--- src/rtl/nco_sweep_pkg.sv ---
// Shared encodings for the NCO frequency-sweep controller.
package nco_sweep_pkg;

  localparam int W_DEFAULT = 16;

  localparam logic [1:0] MODE_SINGLE = 2'b00;
  localparam logic [1:0] MODE_SAW    = 2'b01;
  localparam logic [1:0] MODE_TRI    = 2'b10;

  typedef enum logic [1:0] {
    ST_IDLE = 2'b00,
    ST_UP   = 2'b01,
    ST_DOWN = 2'b10
  } state_t;

  // Reserved mode 11 behaves as a single up-ramp.
  function automatic logic [1:0] norm_mode(input logic [1:0] m);
    return (m == 2'b11) ? MODE_SINGLE : m;
  endfunction

endpackage

--- src/rtl/sweep_dwell_cnt.sv ---
// Loadable dwell down-counter. A period of 0 behaves as 1. While running,
// expire is high during the last cycle of each point; the counter then
// reloads from the latched period so every point lasts exactly that long.
module sweep_dwell_cnt #(
  parameter int DWELL_W = 16
) (
  input  logic               clk,
  input  logic               srst,
  input  logic               load,
  input  logic [DWELL_W-1:0] period,
  input  logic               run,
  output logic               expire
);

  logic [DWELL_W-1:0] period_reg;
  logic [DWELL_W-1:0] cnt_reg;
  logic [DWELL_W-1:0] period_eff;

  assign period_eff = (period == '0) ? DWELL_W'(1) : period;
  assign expire     = run && (cnt_reg <= DWELL_W'(1));

  // Latch the period on load, count down while running, reload on expiry.
  always_ff @(posedge clk) begin
    if (srst) begin
      period_reg <= DWELL_W'(1);
      cnt_reg    <= DWELL_W'(1);
    end else if (load) begin
      period_reg <= period_eff;
      cnt_reg    <= period_eff;
    end else if (run) begin
      if (expire) cnt_reg <= period_reg;
      else        cnt_reg <= cnt_reg - DWELL_W'(1);
    end
  end

endmodule

--- src/rtl/nco_sweep_ctrl.sv ---
// Frequency-sweep controller feeding the CORDIC NCO: produces the phase
// increment and the active-low run control for single, sawtooth and
// triangle sweeps between latched start/stop bounds.
module nco_sweep_ctrl
  import nco_sweep_pkg::*;
#(
  parameter int W       = W_DEFAULT,
  parameter int DWELL_W = 16,
  parameter int IDX_W   = 16
) (
  input  logic               Clk_i,
  input  logic               Rst_i,
  input  logic               Go_i,
  input  logic               Abort_i,
  input  logic [1:0]         Mode_i,
  input  logic [W-1:0]       FreqStart_i,
  input  logic [W-1:0]       FreqStop_i,
  input  logic [W-1:0]       FreqStep_i,
  input  logic [DWELL_W-1:0] Dwell_i,
  output logic [W-1:0]       Angle_o,
  output logic               Start_o,
  output logic               Busy_o,
  output logic               Done_o,
  output logic               Err_o,
  output logic [IDX_W-1:0]   StepIdx_o
);

  state_t           state_reg, state_next;
  logic [1:0]       mode_reg, mode_next;
  logic [W-1:0]     fstart_reg, fstart_next;
  logic [W-1:0]     fstop_reg, fstop_next;
  logic [W-1:0]     fstep_reg, fstep_next;
  logic [W-1:0]     angle_reg, angle_next;
  logic [IDX_W-1:0] idx_reg, idx_next;
  logic             start_reg, start_next;
  logic             busy_reg, busy_next;
  logic             done_reg, done_next;
  logic             err_reg, err_next;

  logic             dwell_load;
  logic             dwell_run;
  logic             dwell_expire;

  // Next-point candidates in W+1 bits so neither direction wraps.
  logic [W:0]       up_next;
  logic [W:0]       dn_next;
  logic             up_ok;
  logic             dn_ok;

  assign up_next = {1'b0, angle_reg} + {1'b0, fstep_reg};
  assign dn_next = {1'b0, angle_reg} - {1'b0, fstep_reg};
  // A zero step in single mode must still terminate after one point.
  assign up_ok   = (up_next <= {1'b0, fstop_reg}) &&
                   !((fstep_reg == '0) && (mode_reg == MODE_SINGLE));
  assign dn_ok   = !dn_next[W] && (dn_next[W-1:0] >= fstart_reg);

  assign dwell_run = (state_reg != ST_IDLE);

  sweep_dwell_cnt #(
    .DWELL_W (DWELL_W)
  ) u_dwell (
    .clk    (Clk_i),
    .srst   (Rst_i),
    .load   (dwell_load),
    .period (Dwell_i),
    .run    (dwell_run),
    .expire (dwell_expire)
  );

  // State and datapath registers.
  always_ff @(posedge Clk_i) begin
    if (Rst_i) begin
      state_reg  <= ST_IDLE;
      mode_reg   <= MODE_SINGLE;
      fstart_reg <= '0;
      fstop_reg  <= '0;
      fstep_reg  <= '0;
      angle_reg  <= '0;
      idx_reg    <= '0;
      start_reg  <= 1'b1;
      busy_reg   <= 1'b0;
      done_reg   <= 1'b0;
      err_reg    <= 1'b0;
    end else begin
      state_reg  <= state_next;
      mode_reg   <= mode_next;
      fstart_reg <= fstart_next;
      fstop_reg  <= fstop_next;
      fstep_reg  <= fstep_next;
      angle_reg  <= angle_next;
      idx_reg    <= idx_next;
      start_reg  <= start_next;
      busy_reg   <= busy_next;
      done_reg   <= done_next;
      err_reg    <= err_next;
    end
  end

  // Next-state and output logic; abort overrides everything at the end.
  always_comb begin
    state_next  = state_reg;
    mode_next   = mode_reg;
    fstart_next = fstart_reg;
    fstop_next  = fstop_reg;
    fstep_next  = fstep_reg;
    angle_next  = angle_reg;
    idx_next    = idx_reg;
    start_next  = start_reg;
    busy_next   = busy_reg;
    done_next   = 1'b0;
    err_next    = 1'b0;
    dwell_load  = 1'b0;

    case (state_reg)
      ST_IDLE: begin
        start_next = 1'b1;
        busy_next  = 1'b0;
        if (Go_i) begin
          if (FreqStart_i > FreqStop_i) begin
            err_next = 1'b1;
          end else begin
            dwell_load  = 1'b1;
            mode_next   = norm_mode(Mode_i);
            fstart_next = FreqStart_i;
            fstop_next  = FreqStop_i;
            fstep_next  = FreqStep_i;
            state_next  = ST_UP;
            angle_next  = FreqStart_i;
            idx_next    = '0;
            start_next  = 1'b0;
            busy_next   = 1'b1;
          end
        end
      end

      ST_UP: begin
        if (dwell_expire) begin
          if (up_ok) begin
            angle_next = up_next[W-1:0];
            idx_next   = idx_reg + IDX_W'(1);
          end else begin
            case (mode_reg)
              MODE_SAW: begin
                angle_next = fstart_reg;
                idx_next   = idx_reg + IDX_W'(1);
              end
              MODE_TRI: begin
                if (dn_ok) begin
                  state_next = ST_DOWN;
                  angle_next = dn_next[W-1:0];
                end
                idx_next = idx_reg + IDX_W'(1);
              end
              default: begin
                state_next = ST_IDLE;
                start_next = 1'b1;
                busy_next  = 1'b0;
                done_next  = 1'b1;
              end
            endcase
          end
        end
      end

      ST_DOWN: begin
        if (dwell_expire) begin
          if (dn_ok) begin
            angle_next = dn_next[W-1:0];
          end else begin
            state_next = ST_UP;
            angle_next = up_next[W-1:0];
          end
          idx_next = idx_reg + IDX_W'(1);
        end
      end

      default: begin
        state_next = ST_IDLE;
        start_next = 1'b1;
        busy_next  = 1'b0;
      end
    endcase

    if (Abort_i) begin
      state_next  = ST_IDLE;
      mode_next   = mode_reg;
      fstart_next = fstart_reg;
      fstop_next  = fstop_reg;
      fstep_next  = fstep_reg;
      angle_next  = angle_reg;
      idx_next    = idx_reg;
      start_next  = 1'b1;
      busy_next   = 1'b0;
      done_next   = 1'b0;
      err_next    = 1'b0;
      dwell_load  = 1'b0;
    end
  end

  assign Angle_o   = angle_reg;
  assign Start_o   = start_reg;
  assign Busy_o    = busy_reg;
  assign Done_o    = done_reg;
  assign Err_o     = err_reg;
  assign StepIdx_o = idx_reg;

endmodule

--- config.mk ---
export PLATFORM = ihp-sg13g2
export DESIGN_NAME = nco_sweep_ctrl
export DESIGN_NICKNAME = d
export VERILOG_FILES = /design/src/rtl/nco_sweep_pkg.sv /design/src/rtl/sweep_dwell_cnt.sv /design/src/rtl/nco_sweep_ctrl.sv
export SDC_FILE = /design/constraint.sdc
export NUM_CORES = 1
export LEC_CHECK = 0
export ABC_CLOCK_PERIOD_IN_PS = 5600
export BUFFER_PORTS_ARGS = -buffer_cell sg13g2_buf_2
export CAP_MARGIN = 20
export CORE_MARGIN = 20
export CORE_UTILIZATION = 45
export CTS_CLUSTER_DIAMETER = 80
export CTS_CLUSTER_SIZE = 5
export DETAILED_ROUTE_END_ITERATION = 8
export HOLD_SLACK_MARGIN = 0.1
export PLACE_DENSITY_LB_ADDON = 0.08
export SKIP_CTS_REPAIR_TIMING = 1
export SLEW_MARGIN = 25
export SYNTH_ARGS = -nofsm -noshare
export SYNTH_HDL_FRONTEND = slang
export SYNTH_SLANG_ARGS = --single-unit
--- constraint.sdc ---
create_clock -name Clk_i -period 5.6 [get_ports Clk_i]
set_clock_uncertainty 0.1 [all_clocks]
set_input_delay 1.12 -clock Clk_i [delete_from_list [all_inputs] [get_ports Clk_i]]
set_output_delay 1.12 -clock Clk_i [all_outputs]
set_load 0.005 [all_outputs]
==> summary.txt, run 1 <==
Power and ir drop
  – PnR Total Power: 3.01 mW
  – Internal Power: 2.26 mW
  – Max VDD drop: 0.00401 V
  – Logic gate share of total power: 0.188
  – Lkg Pwr: 1220 nW
  – Share of power burned in registers: 0.411
  – Sw Ratio: 0.248
  – NetSw: 0.747 mW
  – Clock Power Share: 0.401
  – Pwr dens: 144 nW/µm²

STA
  – TNS Setup: 0 ns
  – Normalized max-slew margin: 0.751
  – Fin crit period: 4.12 ns
  – Fin worst setup slack: 1.48 ns
  – Max-fanout violation count: 1
  – Final Max Tran Viols: 0
  – Worst-margin pin slew: 0.624 ns
  – Hold Fails Final Rpt: 0
  – Final Cycle Share: 0.736
  – # setup viols final: 0
  – RSZ-0062 raised after global routing: no
  – Hold_ws: 0.196 ns
  – Fmax: 243 MHz

Place
  – Post-DP HPWL: 37,800 µm
  – Pre-CTS setup slack: 1.64 ns
  – DP Cell Count: 1,605
  – Number of port buffers: 105
  – RePlAce Congestion: 0.548

Synthesis
  – Main synth FF type: dfrbpq_1
  – #FFs+latches synth: 120
  – Synth Area per Inst: 12.8 µm²
  – Register area share after synthesis: 0.326
  – Gate Count Post-Synth: 1,403
  – Number of distinct library cells after synthesis: 38
  – Yosys warnings: 1
  – Mapped Area: 18,000 µm²

Outcome
  – Outcome: complete, but fails checks
  – Failing checks: fanout limit

CTS
  – H-tree Lvls: 5
  – CTS buffer count: 49
  – CTS sink cnt: 120
  – CTS tree: built
  – Clock buffer depth: 3
  – Worst-path clk slew: 0.02 ns
  – Root Buffer Master: buf_8
  – Skew-Pair Late Insertion Delay: 0.37 ns

Flow run
  – Max Cap Violations: 0

Critical path
  – Beginning of the worst register-to-register path: fstep_reg[1]$_SDFFE_PP0P_
  – CP Class: register to register
  – Crit path largest cell delay: 0.52 ns
  – Crit-path cells: nand2b_1 > a221oi_1 > nor2_2 > o21ai_1 > a21oi_1 > a221oi_1 > o21ai_1 > xor2_1 > nand3_1 > and2_1 > a21oi_1 > nor3_1 > o21ai_1 > buf_1 > buf_1 > a21oi_2 > a221oi_1
  – Delay-heaviest family, CP: compound AO/OA/AOI/OAI gates
  – CP Buf/Inv Count: 2
  – CP max-delay cell: a221oi_1
  – Critical Path Start Type: register
  – Critical path fanouts, max: 8
  – Arrival @ worst endpoint: 4.23 ns
  – Setup crit end kind: register
  – Req. time, crit path: 5.71 ns
  – Critical Path Start: fstep_reg[1]$_SDFFE_PP0P_

Route
  – Vias post-DR: 10,600
  – Routed wl Metal3: 21,500 µm
  – First-iteration detailed-routing DRC count: 722
  – Routed wire length: 46,800 µm
  – # DRC: 0
  – DR WL/cell: 28.1 µm
  – Average vias per placed instance: 6.37
  – Metal2 WL: 22,700 µm
  – Metal4 WL post-DR: 2570 µm
  – 1st-pass router iterations: 5
  – Post-route antenna net violation count: 0

Global route
  – Largest net degree at the start of global routing: 17
  – Initial antenna violation count: 0
  – GR Util All Layers: 0.107
  – Global route total overflow: 0
  – First-pass GRT wire length: 71,500 µm
  – Vias in the first global route: 10,500

Final layout
  – Area growth, synth to finish: 16.3%
  – Filler instances: 2,386
  – Inserted Diodes: 0
  – Finished Layout Cells: 1,662
  – Share of cells above drive strength 1: 0.107
  – Leading cell type in the layout, fill and taps excluded: nand2_1
  – Most frequent cells in the layout: nand2_1 (241), a21oi_1 (147), o21ai_1 (130)
  – Final #Nets: 1,726

Worst hold path
  – Worst hold path class: register to register
  – Hold path start: fstop_reg[7]$_SDFFE_PP0P_

Floorplanning
  – Core Area: 39,200 µm²
  – Tap cells: 0
  – Starting density of the core: 0.459
  – Full die area: 57,600 µm²
  – Rows: 52
  – Die X: 240 µm
  – Die Y: 240 µm
  – Boundary Pins: 106
cells by family after synthesis:
group,Yosys count,synth area share
mux,24,0.0242
compound gates,389,0.221
xor+xnor,56,0.0451
flops,120,0.326
simple gates,635,0.302
other cells,1,0.000403
buf+inv,178,0.0808
worst reg2reg max path: cells and delay by family, from the launching register on:
family                    cells  stage delay (ns)
AOI/OAI and AO/OA             9             2.21
xor gates and xnor gates      1             0.21
buffers and inverters         2             0.42
DFF                           1             0.25
and+or+nand+nor               5             0.77
synth_stat cells (2+ instances only):
| cell type | count | area, µm² |
|---|---|---|
| nand2_1 | 241 | 1750 |
| a21oi_1 | 147 | 1330 |
| o21ai_1 | 130 | 1180 |
| dfrbpq_1 | 120 | 5880 |
| nor2_1 | 96 | 697 |
| buf_1 | 80 | 581 |
| inv_1 | 61 | 332 |
| nor3_1 | 47 | 426 |
| a221oi_1 | 46 | 668 |
| nand2b_1 | 44 | 399 |
| nor2b_1 | 40 | 363 |
| nand3_1 | 37 | 336 |
| xnor2_1 | 33 | 479 |
| a22oi_1 | 31 | 336 |
| a21o_1 | 24 | 305 |
| mux2_1 | 24 | 435 |
| xor2_1 | 23 | 334 |
| nor4_1 | 22 | 240 |
| and2_1 | 21 | 191 |
| or2_1 | 19 | 172 |
| buf_2 | 18 | 163 |
| nand4_1 | 17 | 185 |
| a21oi_2 | 11 | 160 |
| and4_1 | 11 | 160 |
| buf_4 | 11 | 160 |
| and3_1 | 10 | 127 |
| or3_1 | 9 | 114 |
| nand3b_1 | 7 | 88.9 |
| buf_8 | 5 | 118 |
| nor2_2 | 5 | 54.4 |
| and3_2 | 2 | 25.4 |
| buf_16 | 2 | 90.7 |
| nor3_2 | 2 | 32.7 |
| nor4_2 | 2 | 43.5 |
| or4_1 | 2 | 29.0 |
stage by stage:
stage	utilization	area (µm²)
finish	0.534	21000
global route	0.534	21000
CTS	0.534	21000
detailed placement	0.494	19400
global placement	0.494	19400
floorplan	-	18900
metal layers:
metal   up-vias  global-route usage  share of wire
Metal5        -                   0         0.0011
Metal4        6             0.00369          0.055
Metal3      365               0.174           0.46
Metal2     4879               0.258           0.49
Metal1     5331                   -              -
area by class of cell:
cell class	count	area (µm²)	share of cell area
flip-flops and latches	120	5880	0.281
clock buffers	49	1500	0.0718
tie cells	120	871	0.0416
clock inverters	8	43.5	0.00208
inverters	62	343	0.0164
multi-input cells	1104	10700	0.510
repair buffers	199	1630	0.0780
power by group through the flow:
stage | logic [mW] | clock network (mW) | registers (mW)
floorplan | 0.427 | 0 | 1.23
global placement | 0.550 | 0 | 1.25
detailed placement | 0.552 | 0 | 1.25
CTS | 0.555 | 1.22 | 1.24
global route | 0.619 | 1.26 | 1.24
finish | 0.565 | 1.21 | 1.24
path summary, 6_finish.rpt:
kind | endpoint | slack [ns] | depth (start not counted)
worst max-delay path | Angle_o[9]$_SDFFE_PP0P_ | 1.48 | 17
worst min-delay path | fstop_reg[7]$_SDFFE_PP0P_ | 0.20 | 2
worst max register to register | Angle_o[9]$_SDFFE_PP0P_ | 1.48 | 17
worst min register to register | fstop_reg[7]$_SDFFE_PP0P_ | 0.20 | 2
Note: power is estimated with default switching activity, not from simulation.
==> inputs of run 2 (changes only) <==
--- a/config.mk
+++ b/config.mk
@@ -5,7 +5,8 @@
 export SDC_FILE = /design/constraint.sdc
 export NUM_CORES = 1
 export LEC_CHECK = 0
-export ABC_CLOCK_PERIOD_IN_PS = 5600
+export ABC_AREA = 1
+export ABC_CLOCK_PERIOD_IN_PS = 4300
 export BUFFER_PORTS_ARGS = -buffer_cell sg13g2_buf_2
 export CAP_MARGIN = 20
 export CORE_MARGIN = 20
==> constraint.sdc (replaced) <==
create_clock -name Clk_i -period 4.3 [get_ports Clk_i]
set_clock_uncertainty 0.1 [all_clocks]
set_input_delay 0.86 -clock Clk_i [delete_from_list [all_inputs] [get_ports Clk_i]]
set_output_delay 0.86 -clock Clk_i [all_outputs]
set_load 0.005 [all_outputs]
==> summary.txt, run 2 <==
STA
  – Fin crit period: 3.49 ns (was 4.12 ns)
  – Hold Fails Final Rpt: 0 (unchanged)
  – Normalized max-slew margin: 0.785 (was 0.751)
  – TNS Setup: 0 ns (unchanged)
  – Final Cycle Share: 0.811 (was 0.736)
  – Final Max Tran Viols: 0 (unchanged)
  – Worst-margin pin slew: 0.540 ns (was 0.624 ns)
  – Max-fanout violation count: 1 (unchanged)
  – RSZ-0062 raised after global routing: no (unchanged)
  – # setup viols final: 0 (unchanged)
  – Fmax: 287 MHz (was 243 MHz)

Synthesis
  – Number of distinct library cells after synthesis: 33 (was 38)
  – Top cell type by total area after synthesis: dfrbpq_1 (unchanged)
  – Mapped Area: 15,700 µm² (was 18,000 µm²)
  – Top-area cell type share of the netlist area: 0.374 (was 0.326)
  – Top cells by count, synth: nand2_1 (247), inv_1 (156), nor2_1 (135) (was nand2_1 (241), a21oi_1 (147), o21ai_1 (130))
  – Main synth FF type: dfrbpq_1 (unchanged)
  – Synth area leaders: dfrbpq_1 (37%), nand2_1 (11%), a21oi_1 (7.7%), nor2_1 (6.2%), o21ai_1 (5.8%) (was dfrbpq_1 (33%), nand2_1 (9.7%), a21oi_1 (7.4%), o21ai_1 (6.5%), nor2_1 (3.9%))
  – Yosys warnings: 1 (unchanged)
  – Synth Area per Inst: 12.4 µm² (was 12.8 µm²)
  – Most frequent cell after synthesis: nand2_1 (unchanged)
  – #FFs+latches synth: 120 (unchanged)
  – Gate Count Post-Synth: 1,263 (was 1,403)
  – Register area share after synthesis: 0.374 (was 0.326)

CTS
  – Clock buffer depth: 3 (unchanged)
  – H-tree Lvls: 5 (unchanged)
  – CTS tree: built (unchanged)
  – CTS buffer count: 49 (unchanged)
  – Skew-Pair Late Insertion Delay: 0.37 ns (about the same)
  – Root Buffer Master: buf_8 (unchanged)
  – CTS sink cnt: 120 (unchanged)
  – Worst-path clk slew: 0.02 ns (about the same)

Flow run
  – Max Cap Violations: 0 (unchanged)

Route
  – Vias post-DR: 8,519 (was 10,600)
  – Average vias per placed instance: 5.47 (was 6.37)
  – DR WL/cell: 22.2 µm (was 28.1 µm)
  – 1st-pass router iterations: 4 (was 5)
  – Post-route antenna net violation count: 0 (unchanged)
  – First-iteration detailed-routing DRC count: 396 (was 722)
  – Metal4 WL post-DR: 1260 µm (was 2570 µm)
  – Metal2 WL: 17,500 µm (was 22,700 µm)
  – Uppermost layer routed: Metal5 (unchanged)
  – # DRC: 0 (unchanged)
  – Routed wl Metal3: 15,800 µm (was 21,500 µm)
  – Routed wire length: 34,600 µm (was 46,800 µm)

Floorplanning
  – Full die area: 51,500 µm² (was 57,600 µm²)
  – Tap cells: 0 (unchanged)
  – Die Y: 227 µm (was 240 µm)
  – Core Area: 33,800 µm² (was 39,200 µm²)
  – Boundary Pins: 106 (unchanged)
  – Starting density of the core: 0.465 (was 0.459)
  – Die X: 227 µm (was 240 µm)
  – Rows: 48 (was 52)

Final layout
  – Leading cell type in the layout, fill and taps excluded: nand2_1 (unchanged)
  – Final #Nets: 1,622 (was 1,726)
  – Register area: 5880 µm² (unchanged)
  – Footprint of the multi-input gates: 8260 µm² (was 10,700 µm²)
  – Filler instances: 2,082 (was 2,386)
  – Inserted Diodes: 0 (unchanged)
  – Share of cells above drive strength 1: 0.171 (was 0.107)
  – Finished Layout Cells: 1,558 (was 1,662)
  – Area growth, synth to finish: 20.1% (was 16.3%)
  – Most frequent cells in the layout: nand2_1 (247), inv_1 (164), nor2_1 (135) (was nand2_1 (241), a21oi_1 (147), o21ai_1 (130))

Global route
  – Largest net degree at the start of global routing: 17 (unchanged)
  – First-pass GRT wire length: 53,600 µm (was 71,500 µm)
  – GR Util All Layers: 0.0896 (was 0.107)
  – Vias in the first global route: 8,573 (was 10,500)
  – Global route total overflow: 0 (unchanged)
  – Initial antenna violation count: 0 (unchanged)

Outcome
  – Failing checks: fanout limit (unchanged)
  – Outcome: complete, but fails checks (unchanged)

Critical path
  – CP Class: register to register (unchanged)
  – CP max-delay cell: nand3_1 (was a221oi_1)
  – Arrival @ worst endpoint: 3.63 ns (was 4.23 ns)
  – Setup crit end kind: register (unchanged)
  – Critical Path Start Type: register (unchanged)
  – Crit path largest cell delay: 0.43 ns (was 0.52 ns)
  – Req. time, crit path: 4.44 ns (was 5.71 ns)
  – Cell mode on critical path: nand2_2
  – Critical path fanouts, max: 8 (unchanged)

Place
  – RePlAce Congestion: 0.517 (was 0.548)
  – Number of port buffers: 105 (unchanged)
  – DP Cell Count: 1,501 (was 1,605)
  – Post-DP HPWL: 28,000 µm (was 37,800 µm)

Power and ir drop
  – Max VDD drop: 0.00322 V (was 0.00401 V)
  – Pwr dens: 204 nW/µm² (was 144 nW/µm²)
  – Lkg Pwr: 1000 nW (was 1220 nW)

Worst hold path
  – Worst hold path class: register to register (unchanged)
[run 2: per-layer routing]
layer | up-vias | GRT usage
Metal5 | - | 0
Metal4 | 2 | 0.00367
Metal1 | 4614 | -
Metal2 | 3748 | 0.211
Metal3 | 155 | 0.150
[run 2: area by class of cell]
type | instances | area share
tie cells | 120 | 0.0461
inverters | 162 | 0.0479
multi-input cells | 931 | 0.438
flip-flops and latches | 120 | 0.311
clock inverters | 8 | 0.00231
clock buffers | 49 | 0.0797
repair buffers | 168 | 0.0749
[run 2: path summary, 6_finish.rpt]
check,cells after the start,endpoint,start,slack (ns)
hold / removal,2,StepIdx_o[11]$_SDFFE_PP0P_,StepIdx_o[11]$_SDFFE_PP0P_,0.19
setup reg to reg,29,Angle_o[1]$_SDFFE_PP0P_,Angle_o[1]$_SDFFE_PP0P_,0.81
setup / recovery,29,Angle_o[1]$_SDFFE_PP0P_,Angle_o[1]$_SDFFE_PP0P_,0.81
hold reg to reg,2,StepIdx_o[11]$_SDFFE_PP0P_,StepIdx_o[11]$_SDFFE_PP0P_,0.19
[run 2: kinds of logic (layout without fill, tap and decap cells)]
group                     Yosys count  after routing  share of synthesized area
AOI/OAI and AO/OA                 265            265                      0.159
xor gates and xnor gates           28             28                     0.0259
buffers and inverters             211            387                     0.0997
other                               1            120                   0.000462
DFF                               120            120                      0.374
and+or+nand+nor                   638            638                      0.341
[run 2: where the power goes]
part           switching [mW]  internal (mW)  total, mW
combinational           0.415          0.226      0.641
clock                   0.453           1.11       1.56
sequential             0.0420           1.60       1.64
[run 2: worst max-delay path, delay by kind of cell (launching register included)]
| family | cells | cell delay [ns] |
|---|---|---|
| buf+inv | 1 | 0.30 |
| xor+xnor | 2 | 0.37 |
| simple gates | 26 | 2.31 |
| flops | 1 | 0.24 |
[run 2: stage by stage]
stage	setup slack [ns]	power [mW]	util	area, µm²	hold WS, ns
after floorplan	1.63	2.13	-	16600	0.169
after global placement	0.878	2.28	0.513	17300	0.182
after detailed placement	0.837	2.29	0.513	17300	0.189
after CTS	0.797	3.86	0.559	18900	0.195
after global routing	0.452	4.01	0.559	18900	0.214
final	0.812	3.84	0.559	18900	0.193
==> inputs of run 3 (changes only) <==
--- a/config.mk
+++ b/config.mk
@@ -5,8 +5,8 @@
 export SDC_FILE = /design/constraint.sdc
 export NUM_CORES = 1
 export LEC_CHECK = 0
-export ABC_AREA = 1
-export ABC_CLOCK_PERIOD_IN_PS = 4300
+export ABC_AREA = 0
+export ABC_CLOCK_PERIOD_IN_PS = 3350
 export BUFFER_PORTS_ARGS = -buffer_cell sg13g2_buf_2
 export CAP_MARGIN = 20
 export CORE_MARGIN = 20
==> constraint.sdc (replaced) <==
create_clock -name Clk_i -period 3.35 [get_ports Clk_i]
set_clock_uncertainty 0.1 [all_clocks]
set_input_delay 0.67 -clock Clk_i [delete_from_list [all_inputs] [get_ports Clk_i]]
set_output_delay 0.67 -clock Clk_i [all_outputs]
set_load 0.005 [all_outputs]
==> summary.txt, run 3 (synthesis gave the netlist of run 1 again) <==
Place
  – Pre-CTS setup slack: 0.0479 ns (was 0.837 ns)
  – Number of port buffers: 105 (unchanged)
  – Post-DP HPWL: 38,200 µm (was 28,000 µm)
  – RePlAce Congestion: 0.528 (was 0.517)
  – DP Cell Count: 1,662 (was 1,501)

STA
  – # setup viols final: 0 (unchanged)
  – Fmax: 318 MHz (was 287 MHz)
  – Worst-margin pin slew: 0.469 ns (was 0.540 ns)
  – Final Cycle Share: 0.940 (was 0.811)
  – Fin worst setup slack: 0.203 ns (was 0.812 ns)
  – Fin crit period: 3.15 ns (was 3.49 ns)
  – Hold_ws: 0.196 ns (was 0.193 ns)
  – Normalized max-slew margin: 0.813 (was 0.785)
  – Final Max Tran Viols: 0 (unchanged)
  – Max-fanout violation count: 1 (unchanged)
  – Hold Fails Final Rpt: 0 (unchanged)

Final layout
  – Final #Nets: 1,800 (was 1,622)
  – Footprint of the multi-input gates: 10,700 µm² (was 8260 µm²)
  – Most frequent cells in the layout: nand2_1 (240), a21oi_1 (147), buf_1 (138) (was nand2_1 (247), inv_1 (164), nor2_1 (135))
  – Inserted Diodes: 0 (unchanged)
  – Leading cell type in the layout, fill and taps excluded: nand2_1 (unchanged)
  – Share of cells above drive strength 1: 0.124 (was 0.171)
  – Finished Layout Cells: 1,736 (was 1,558)
  – Register area: 5890 µm² (was 5880 µm²)
  – Filler instances: 2,338 (was 2,082)
  – Area growth, synth to finish: 20.0% (was 20.1%)

CTS
  – CTS tree: built (unchanged)
  – Clock buffer depth: 3 (unchanged)
  – CTS sink cnt: 120 (unchanged)
  – CTS buffer count: 49 (unchanged)
  – H-tree Lvls: 5 (unchanged)
  – Worst-path clk slew: 0.02 ns (about the same)
  – Root Buffer Master: buf_8 (unchanged)
  – Skew-Pair Late Insertion Delay: 0.38 ns (was 0.37 ns)

Global route
  – Largest net degree at the start of global routing: 17 (unchanged)
  – GR Util All Layers: 0.108 (was 0.0896)
  – First-pass GRT wire length: 72,400 µm (was 53,600 µm)
  – Global route total overflow: 0 (unchanged)
  – Vias in the first global route: 10,700 (was 8,573)
  – Initial antenna violation count: 0 (unchanged)

Critical path
  – Arrival @ worst endpoint: 3.28 ns (was 3.63 ns)
  – Critical path fanouts, max: 8 (unchanged)
  – Crit-path cells: nor2b_2 > a221oi_1 > buf_2 > o21ai_1 > and3_2 > nor4_2 > o21ai_1 > a221oi_1 > a221oi_1 > a21oi_1 > a221oi_1 > buf_4 > nor3_1 > o21ai_1 > buf_1 > buf_1 > nor2b_1 > a221oi_1
  – CP Class: register to register (unchanged)
  – Crit path largest cell delay: 0.25 ns (was 0.43 ns)
  – Critical Path Start Type: register (unchanged)
  – CP max-delay cell: o21ai_1 (was nand3_1)
  – Req. time, crit path: 3.49 ns (was 4.44 ns)
  – Setup crit end kind: register (unchanged)
  – Cell mode on critical path: a221oi_1 (was nand2_2)

Power and ir drop
  – Max VDD drop: 0.00473 V (was 0.00322 V)
  – Lkg Pwr: 1200 nW (was 1000 nW)
  – Pwr dens: 238 nW/µm² (was 204 nW/µm²)
  – Sw Ratio: 0.252 (was 0.237)
  – NetSw: 1.29 mW (was 0.909 mW)
  – Share of power burned in registers: 0.402 (was 0.427)
  – Logic gate share of total power: 0.201 (was 0.167)
  – Internal Power: 3.85 mW (was 2.93 mW)
  – Clock Power Share: 0.397 (was 0.406)
  – PnR Total Power: 5.14 mW (was 3.84 mW)

Route
  – Metal4 WL post-DR: 2620 µm (was 1260 µm)
  – Routed wire length: 47,800 µm (was 34,600 µm)
  – Routed wl Metal3: 22,000 µm (was 15,800 µm)
  – Post-route antenna net violation count: 0 (unchanged)
  – Vias post-DR: 10,700 (was 8,519)
  – Average vias per placed instance: 6.19 (was 5.47)
  – DR WL/cell: 27.6 µm (was 22.2 µm)
  – 1st-pass router iterations: 5 (was 4)
  – Metal2 WL: 23,100 µm (was 17,500 µm)
  – # DRC: 0 (unchanged)
  – First-iteration detailed-routing DRC count: 616 (was 396)

Worst hold path
  – Worst hold path class: register to register (unchanged)

Flow run
  – Max Cap Violations: 0 (unchanged)

Floorplanning
  – Full die area: 57,600 µm² (was 51,500 µm²)
  – Die Y: 240 µm (was 227 µm)
  – Die X: 240 µm (was 227 µm)
  – Starting density of the core: 0.459 (was 0.465)
  – Core Area: 39,200 µm² (was 33,800 µm²)
  – Rows: 52 (was 48)
  – Boundary Pins: 106 (unchanged)
  – Tap cells: 0 (unchanged)

Outcome
  – Failing checks: fanout limit (unchanged)
  – Outcome: complete, but fails checks (unchanged)
[run 3: layer usage]
layer   vias up  GRT usage  part of all wire
Metal3      366      0.178              0.46
Metal5        -          0           0.00092
Metal4        8    0.00505             0.055
Metal2     4881      0.258              0.48
Metal1     5488          -                 -
[run 3: final timing paths]
path	from	to	slack (ns)	depth (start not counted)
max	fstep_reg[0]$_SDFFE_PP0P_	Angle_o[2]$_SDFFE_PP0P_	0.20	18
min reg2reg	fstart_reg[14]$_SDFFE_PP0P_	fstart_reg[14]$_SDFFE_PP0P_	0.20	2
min	fstart_reg[14]$_SDFFE_PP0P_	fstart_reg[14]$_SDFFE_PP0P_	0.20	2
max reg2reg	fstep_reg[0]$_SDFFE_PP0P_	Angle_o[2]$_SDFFE_PP0P_	0.20	18
[run 3: stage by stage]
stage	utilization	area [µm²]	TNS, ns
finish	0.551	21600	0
global route	0.551	21600	-0.0200
CTS	0.546	21400	0
detailed placement	0.507	19900	0
global placement	0.507	19900	0
floorplan	-	18900	0
[run 3: cell type report]
class | count | share of cell area
multi-input cells | 1104 | 0.494
flip-flops and latches | 120 | 0.272
repair buffers | 273 | 0.105
clock buffers | 49 | 0.0696
tie cells | 120 | 0.0403
inverters | 62 | 0.0159
clock inverters | 8 | 0.00201
[run 3: worst max-delay path, delay by kind of cell, from the launching register on]
kind,cells,cell delay [ns]
AO/OA/AOI/OAI,9,1.52
AND/OR/NAND/NOR,5,0.53
flip-flops,1,0.22
buffers and inverters,4,0.60
[run 3: power by group through the flow]
stage | clock network, mW | registers, mW | logic, mW
6_report | 2.04 | 2.07 | 1.03
3_5_place_dp | 0 | 2.08 | 0.994
5_1_grt | 2.13 | 2.07 | 1.13
4_1_cts | 2.05 | 2.06 | 0.999
2_1_floorplan | 0 | 2.05 | 0.713
3_3_place_gp | 0 | 2.08 | 0.991
